===== src/rtl/jk_ff_sequencer.sv =====
// Steps a JK flip-flop under test through a J/K pattern with clean
// registered clock pulses and checks Q/notQ against an ideal JK model.
module jk_ff_sequencer #(
    parameter int                     NUM_STEPS = 8,
    parameter logic [2*NUM_STEPS-1:0] PATTERN   = 16'h4BD2,
    parameter int                     HOLD      = 4
) (
    input  logic                         CLK50M,
    input  logic                         reset,
    input  logic                         button,
    input  logic                         auto_mode,
    input  logic                         q_in,
    input  logic                         notq_in,
    output logic                         j,
    output logic                         k,
    output logic                         ff_clk,
    output logic [$clog2(NUM_STEPS)-1:0] step,
    output logic                         busy,
    output logic                         done,
    output logic                         pass,
    output logic                         fail,
    output logic [3:0]                   err_count
);

    localparam int SW = $clog2(NUM_STEPS);
    localparam int HW = $clog2(HOLD + 1);

    typedef enum logic [2:0] {
        S_IDLE, S_SETUP, S_CLK_HI, S_CLK_LO, S_CHECK, S_WAIT, S_DONE
    } state_t;

    state_t        state, state_n;
    logic          btn_d;
    logic          press;
    logic          model_q;
    logic          exp_q;
    logic          mismatch;
    logic [HW-1:0] hcnt;
    logic          timed;
    logic          hold_end;
    logic          last;
    logic [1:0]    pat_jk;

    assign press    = button & ~btn_d;
    assign timed    = (state == S_SETUP) | (state == S_CLK_HI) |
                      (state == S_CLK_LO);
    assign hold_end = (hcnt == HW'(HOLD - 1));
    assign last     = (step == SW'(NUM_STEPS - 1));
    assign pat_jk   = PATTERN[{step, 1'b0} +: 2];

    // Ideal JK next-state from the J/K currently applied to the flop.
    always_comb begin
        exp_q = model_q;
        unique case ({j, k})
            2'b10:   exp_q = 1'b1;
            2'b01:   exp_q = 1'b0;
            2'b11:   exp_q = ~model_q;
            default: exp_q = model_q;
        endcase
    end

    assign mismatch = (q_in != exp_q) | (notq_in != ~q_in);

    always_ff @(posedge CLK50M) begin
        if (reset) state <= S_IDLE;
        else       state <= state_n;
    end

    always_comb begin
        state_n = state;
        unique case (state)
            S_IDLE:   if (press)    state_n = S_SETUP;
            S_SETUP:  if (hold_end) state_n = S_CLK_HI;
            S_CLK_HI: if (hold_end) state_n = S_CLK_LO;
            S_CLK_LO: if (hold_end) state_n = S_CHECK;
            S_CHECK:  state_n = last      ? S_DONE  :
                                auto_mode ? S_SETUP : S_WAIT;
            S_WAIT:   if (press)    state_n = S_SETUP;
            S_DONE:   if (press)    state_n = S_IDLE;
            default:  state_n = S_IDLE;
        endcase
    end

    always_comb begin
        busy = (state != S_IDLE) & (state != S_DONE);
        done = (state == S_DONE);
        pass = done & ~fail;
    end

    always_ff @(posedge CLK50M) begin
        if (reset) begin
            btn_d     <= 1'b0;
            hcnt      <= '0;
            ff_clk    <= 1'b0;
            j         <= 1'b0;
            k         <= 1'b0;
            step      <= '0;
            err_count <= '0;
            fail      <= 1'b0;
            model_q   <= 1'b0;
        end else begin
            btn_d  <= button;
            hcnt   <= (timed && state_n == state) ? hcnt + 1'b1 : '0;
            // Flop output: high exactly while the FSM sits in CLK_HI.
            ff_clk <= (state_n == S_CLK_HI);
            if (state_n == S_IDLE) begin
                j <= 1'b0;
                k <= 1'b0;
            end else if (state == S_SETUP) begin
                j <= pat_jk[1];
                k <= pat_jk[0];
            end
            case (state)
                S_IDLE: begin
                    if (press) begin
                        model_q   <= q_in;
                        step      <= '0;
                        err_count <= '0;
                        fail      <= 1'b0;
                    end
                end
                S_CHECK: begin
                    model_q <= exp_q;
                    if (mismatch) begin
                        fail <= 1'b1;
                        if (err_count != 4'd15)
                            err_count <= err_count + 1'b1;
                    end
                    if (!last) step <= step + 1'b1;
                end
                default: ;
            endcase
        end
    end

endmodule

===== config.mk =====
export PLATFORM = ihp-sg13g2
export DESIGN_NAME = jk_ff_sequencer
export DESIGN_NICKNAME = d
export VERILOG_FILES = /design/src/rtl/jk_ff_sequencer.sv
export SDC_FILE = /design/constraint.sdc
export NUM_CORES = 1
export LEC_CHECK = 0
export BUFFER_PORTS_ARGS = -buffer_cell sg13g2_buf_2
export CAP_MARGIN = 10
export CORE_MARGIN = 24
export CORE_UTILIZATION = 45
export CTS_BUF_LIST = sg13g2_buf_16
export CTS_CLUSTER_SIZE = 6
export DETAILED_ROUTE_END_ITERATION = 8
export PLACE_DENSITY_LB_ADDON = 0.1
export SYNTH_ARGS = -nofsm -noshare
export SYNTH_HDL_FRONTEND = slang
export SYNTH_SLANG_ARGS = --single-unit

===== constraint.sdc =====
create_clock -name CLK50M -period 2.2 [get_ports CLK50M]
set_clock_uncertainty 0.15 [all_clocks]
set_input_delay 0.44 -clock CLK50M [delete_from_list [all_inputs] [get_ports CLK50M]]
set_output_delay 0.44 -clock CLK50M [all_outputs]
set_load 0.005 [all_outputs]

==> out/metrics.yaml, run 1 <==
global_routing:
  grt_use_total_pct: 4.36
  grt_max_degree: 9
  antenna_found_initial: 0
  grt_pass1_vias: 1033
  grt_overflow: 0
  grt_pass1_wl_mm: 6.49
yosys:
  ys_types: 29
  synth_cells: 135
  synthTopCellsByArea: "dfrbpq_1 45%, nor2b_1 4.8%, nand2_1 3.5%"
  yosys.area.top_type_share_pct: 44.9
  yosys.area.top_type: "dfrbpq_1"
  yosysSeqAreaShare_pct: 44.9
  ys_ff_latch: 19
  syn_area_mm2: 0.00207
  avgSynthCellArea_um2: 15.3
  yosys_warnings: 1
clock_tree:
  cts_tree: "done"
  htree_levels: 2
  path_clk_slew_ns: 0.02
  cts_hold_buf: 0
  root_buffer: "buf_16"
  postCtsSetupBuffers: 0
  insertion_delay_ns: 0.13
  clock_sinks: 19
  ctsResizeCount: 0
  cts_buffer_depth: 2
  numCtsBuffers: 5
timing:
  period_needed_ns: 1.52
  drv_slew: 0
  max-slew-margin-rel_pct: 89.7
  final_hold_viol_count: 0
  post-route-period-util_pct: 69.3
  tns_ns: 0
  tightest_slew_ns: 0.257
  setup_viol: 0
  fanout_violations: 0
  rsz0062_at_grt: "no"
  max_freq_ghz: 0.656
power:
  pwr-share-comb_pct: 5.1
  seqPwrFrac_pct: 49.3
  swShare_pct: 15.1
  p_sw_w: 0.000148
  p_int_w: 0.000832
  p_leak_nw: 124
  pwr-share-clk_pct: 45.6
  vdd_ir_drop_max_v: 0.00269
  p_per_area_mw_per_mm2: 379
final_layout:
  drive_gt1_share_pct: 15.0
  fin_util_pct: 59.4
  antennaDiodeCount: 0
  area_growth_pct: 24.6
  fin_nets: 187
detailed_routing:
  via_count: 1035
  wire_per_inst_um: 22.0
  ant_nets: 0
  vias_per_cell: 5.75
  drt-initial-drc-count: 82
  drt_first_pass_iters: 4
  wl_mm: 3.96
  drc: 0
floorplan:
  die_h_um: 116
  n_tap_cell: 0
  rows: 17
  die_w_um: 116
  die-area_mm2: 0.0134
  core_area_mm2: 0.00435
  start_util_pct: 47.6
  pin_count: 20
critical_path:
  critPathKind: "flip-flop to flip-flop"
  path_common_cell: "buf_1"
  worst-path-max-fanout: 8
  required_ns: 2.05
  crit_arrival_ns: 1.37
  cp_num_buf_inv: 2
  slowest_delay_ns: 0.21
  cp_top_family: "buffers and inverters"
  crit_path_end_kind: "flip-flop"
  crit_path_start_kind: "flip-flop"
  slowest_stage: "dfrbpq_1"
  crit_chain: "buf_1, buf_1, o21ai_1, nor3_2, nand3_1, a221oi_1"
status:
  outcome: "completed"
place:
  hpwl_mm: 3.17
  gp_congestion: 0.482
  port_buffers: 19
flow_run:
  drv_cap: 0
min_path:
  hold_path_class: "flip-flop to flip-flop"
[logic make-up after synthesis]
| logic type | after synthesis | synth area share [%] |
|---|---|---|
| XOR/XNOR | 3 | 2.10 |
| flip-flops | 19 | 44.9 |
| AND/OR/NAND/NOR | 73 | 33.3 |
| multiplexers | 2 | 1.75 |
| AO/OA/AOI/OAI | 21 | 10.9 |
| other | 1 | 0.350 |
| buffers and inverters | 16 | 6.66 |
[worst paths after layout]
check                           startpoint            to  slack, ns  depth (start not counted)
worst max-delay path              state[2]  err_count[2]       0.68                          6
worst min-delay path               hcnt[2]       hcnt[2]       0.12                          2
worst max register to register    state[2]  err_count[2]       0.68                          6
worst min register to register     hcnt[2]       hcnt[2]       0.12                          2
[state kept, by name, indices dropped and copies added (netlist names)]
name,count
err_count,4
state,3
hcnt,3
step,3
model_q,1
k,1
fail,1
btn_d,1
ff_clk,1
j,1
[cell usage after synthesis, drive strengths merged]
cell type and instances:
a21o 3, a21oi 7, a221oi 4, a22oi 2
and2 2, and4 2, buf 6, dfrbpq 19
inv 10, mux2 2, nand2 10, nand2b 7
nand3 6, nand3b 5, nand4 4, nor2 9
nor2b 11, nor3 7, nor4 5, o21ai 5
or2 4, or3 1, tiehi 1, xnor2 3
[power by group through the flow]
stage / combinational (W) / sequential, W / clock (W)
after floorplan: 0.0000343 / 0.000485 / 0
after global placement: 0.0000481 / 0.000486 / 0
after detailed placement: 0.0000492 / 0.000486 / 0
after CTS: 0.0000493 / 0.000483 / 0.000457
after global routing: 0.0000558 / 0.000484 / 0.000472
final: 0.0000496 / 0.000483 / 0.000447
[layout make-up]
| type | instances | area, µm² |
|---|---|---|
| Clock buffer | 5 | 227 |
| Clock inverter | 1 | 5.44 |
| Fill cell | 237 | 1770 |
| Inverter | 10 | 54.4 |
| Multi-Input combinational cell | 99 | 996 |
| Sequential cell | 19 | 931 |
| Tie cell | 19 | 138 |
| Timing Repair Buffer | 27 | 230 |
[metrics by stage]
step	area, µm²	total power, W	std cells	hold slack, ns	worst slack [ns]
2_1_floorplan	2200	0.000519	153	0.101	0.803
3_3_place_gp	2350	0.000534	174	0.116	0.634
3_5_place_dp	2350	0.000536	174	0.116	0.584
4_1_cts	2580	0.000989	180	0.121	0.685
5_1_grt	2580	0.00101	180	0.137	0.545
6_report	2580	0.000979	180	0.119	0.676
[layout by cell type, fill, tap and decap left out, types with 6 or more instances in the layout]
cell       n
nand2_1   10
nand3_1    6
nor3_1     6
nor2_1     8
nand2b_1   7
buf_2     19
a21oi_1    7
inv_1     11
nor2b_1   11
dfrbpq_1  19
buf_1      8
tiehi     19
[routing by layer]
layer	global-route usage (%)	share of wire, %	wire length [µm]
Metal5	0	0	0
Metal2	11.7	56	2210
Metal4	0	2.6	102
Metal3	6.40	42	1650
[worst min-delay path: cells and delay by family, from the launching register on]
family	cells	cell delay, ns
simple gates	2	0.06
flops	1	0.17
(Power assumes the default switching activity.)
==> run 2, diff against run 1 <==
- clock period: 2.2 -> 1.59 ns (I/O delays scaled with it)
==> run 2 against run 1 <==
Compared with the run above: worst setup slack worse by 0.41 ns; combinational power is 39% higher; non-clock buffer count is 2 higher; die area stayed put; sequential power is 38% higher; final cell count is 1.1% higher; final area is 0.56% higher; critical endpoint unchanged.
==> out/metrics.yaml, run 2 (synthesis gave the netlist of run 1 again) <==
detailed_routing:
  drc: 0
  vias_per_cell: 5.75
  wire_per_inst_um: 20.2
  wl_mm: 3.68
  ant_nets: 0
  drt_first_pass_iters: 4
  via_count: 1046
  drt-initial-drc-count: 131
global_routing:
  grt_max_degree: 9
  grt_overflow: 0
  antenna_found_initial: 0
  grt_pass1_wl_mm: 6.05
  grt_pass1_vias: 1037
  grt_use_total_pct: 4.07
final_layout:
  drive_gt1_share_pct: 14.8
  fin_nets: 189
  fillers: 238
  area_growth_pct: 25.3
  antennaDiodeCount: 0
  largest_reg_flops: 4
  regMostFlops: "err_count"
  final_cell_mix: "19 x dfrbpq_1, 19 x tiehi, 19 x buf_2"
timing:
  post-route-period-util_pct: 83.0
  drv_slew: 0
  rsz0062_at_grt: "no"
  setup_viol: 0
  max-slew-margin-rel_pct: 90.5
  whs_ns: 0.118
  tns_ns: 0
  fanout_violations: 0
  tightest_slew_ns: 0.239
  final_hold_viol_count: 0
  period_needed_ns: 1.32
  max_freq_ghz: 0.758
clock_tree:
  insertion_delay_ns: 0.13
  path_clk_slew_ns: 0.02
  htree_levels: 2
  cts_hold_buf: 0
  clock_sinks: 19
  cts_tree: "done"
  root_buffer: "buf_16"
  postCtsSetupBuffers: 0
  cts_buffer_depth: 2
  ctsResizeCount: 0
  numCtsBuffers: 5
power:
  p_leak_nw: 124
  pwr-share-clk_pct: 45.6
  p_per_area_mw_per_mm2: 523
  seqPwrFrac_pct: 49.3
  swShare_pct: 15.1
  pwr-share-comb_pct: 5.1
  vdd_ir_drop_max_v: 0.00503
  p_sw_w: 0.000205
  p_int_w: 0.00115
floorplan:
  n_tap_cell: 0
  core_area_mm2: 0.00435
  die_w_um: 116
  die-area_mm2: 0.0134
  start_util_pct: 47.6
  rows: 17
  die_h_um: 116
  pin_count: 20
place:
  port_buffers: 19
  gp_congestion: 0.483
  hpwl_mm: 2.94
critical_path:
  crit_arrival_ns: 1.16
  crit_path_end_kind: "flip-flop"
  worst-path-max-fanout: 6
  required_ns: 1.43
  critPathKind: "input pin to flip-flop"
  crit_path_start_kind: "input pin"
min_path:
  hold_path_class: "flip-flop to flip-flop"
flow_run:
  drv_cap: 0
status:
  outcome: "completed"
## run 2: critical path, cell delays in order
cell,delay (ns)
buf_2,0.07
nor2b_1,0.16
o21ai_1,0.13
nor3_2,0.20
nand3_1,0.12
a221oi_1,0.16
## run 2: power groups by stage
| stage | clock network, W | logic [W] | registers, W |
|---|---|---|---|
| after floorplan | 0 | 0.0000475 | 0.000671 |
| after global placement | 0 | 0.0000673 | 0.000673 |
| after detailed placement | 0 | 0.0000685 | 0.000673 |
| after CTS | 0.000631 | 0.0000689 | 0.000669 |
| after global routing | 0.000651 | 0.0000785 | 0.000669 |
| final | 0.000619 | 0.0000691 | 0.000668 |
## run 2: worst paths after layout
path | startpoint | end | slack, ns | cells past startpoint
worst max register to register | hcnt[0] | j | 0.28 | 5
worst min-delay path | hcnt[2] | hcnt[2] | 0.12 | 2
worst max-delay path | button | err_count[2] | 0.27 | 6
worst min register to register | hcnt[2] | hcnt[2] | 0.12 | 2
## run 2: stage by stage
stage                     setup WS (ns)  util, %  instances  power (W)  area [µm²]
after floorplan                   0.315        -        153   0.000719        2200
after global placement            0.188     54.4        176   0.000740        2360
after detailed placement          0.149     54.4        176   0.000741        2360
after CTS                         0.260     59.7        182    0.00137        2600
after global routing              0.154     59.7        182    0.00140        2600
final                             0.270     59.7        182    0.00136        2600
## run 2: cell type report
class,count,area [µm²],share of cell area (%)
tie cells,19,138,5.31
multi-input cells,99,996,38.4
clock inverters,1,5.44,0.210
flip-flops and latches,19,931,35.8
inverters,10,54.4,2.10
clock buffers,5,227,8.74
repair buffers,29,245,9.43
## run 2: per-layer routing
metal	vias to the layer above	wire length, µm	track usage [%]
Metal5	-	0	0
Metal4	0	185	0
Metal3	39	1650	6.53
Metal2	450	1850	10.2
Metal1	557	-	-
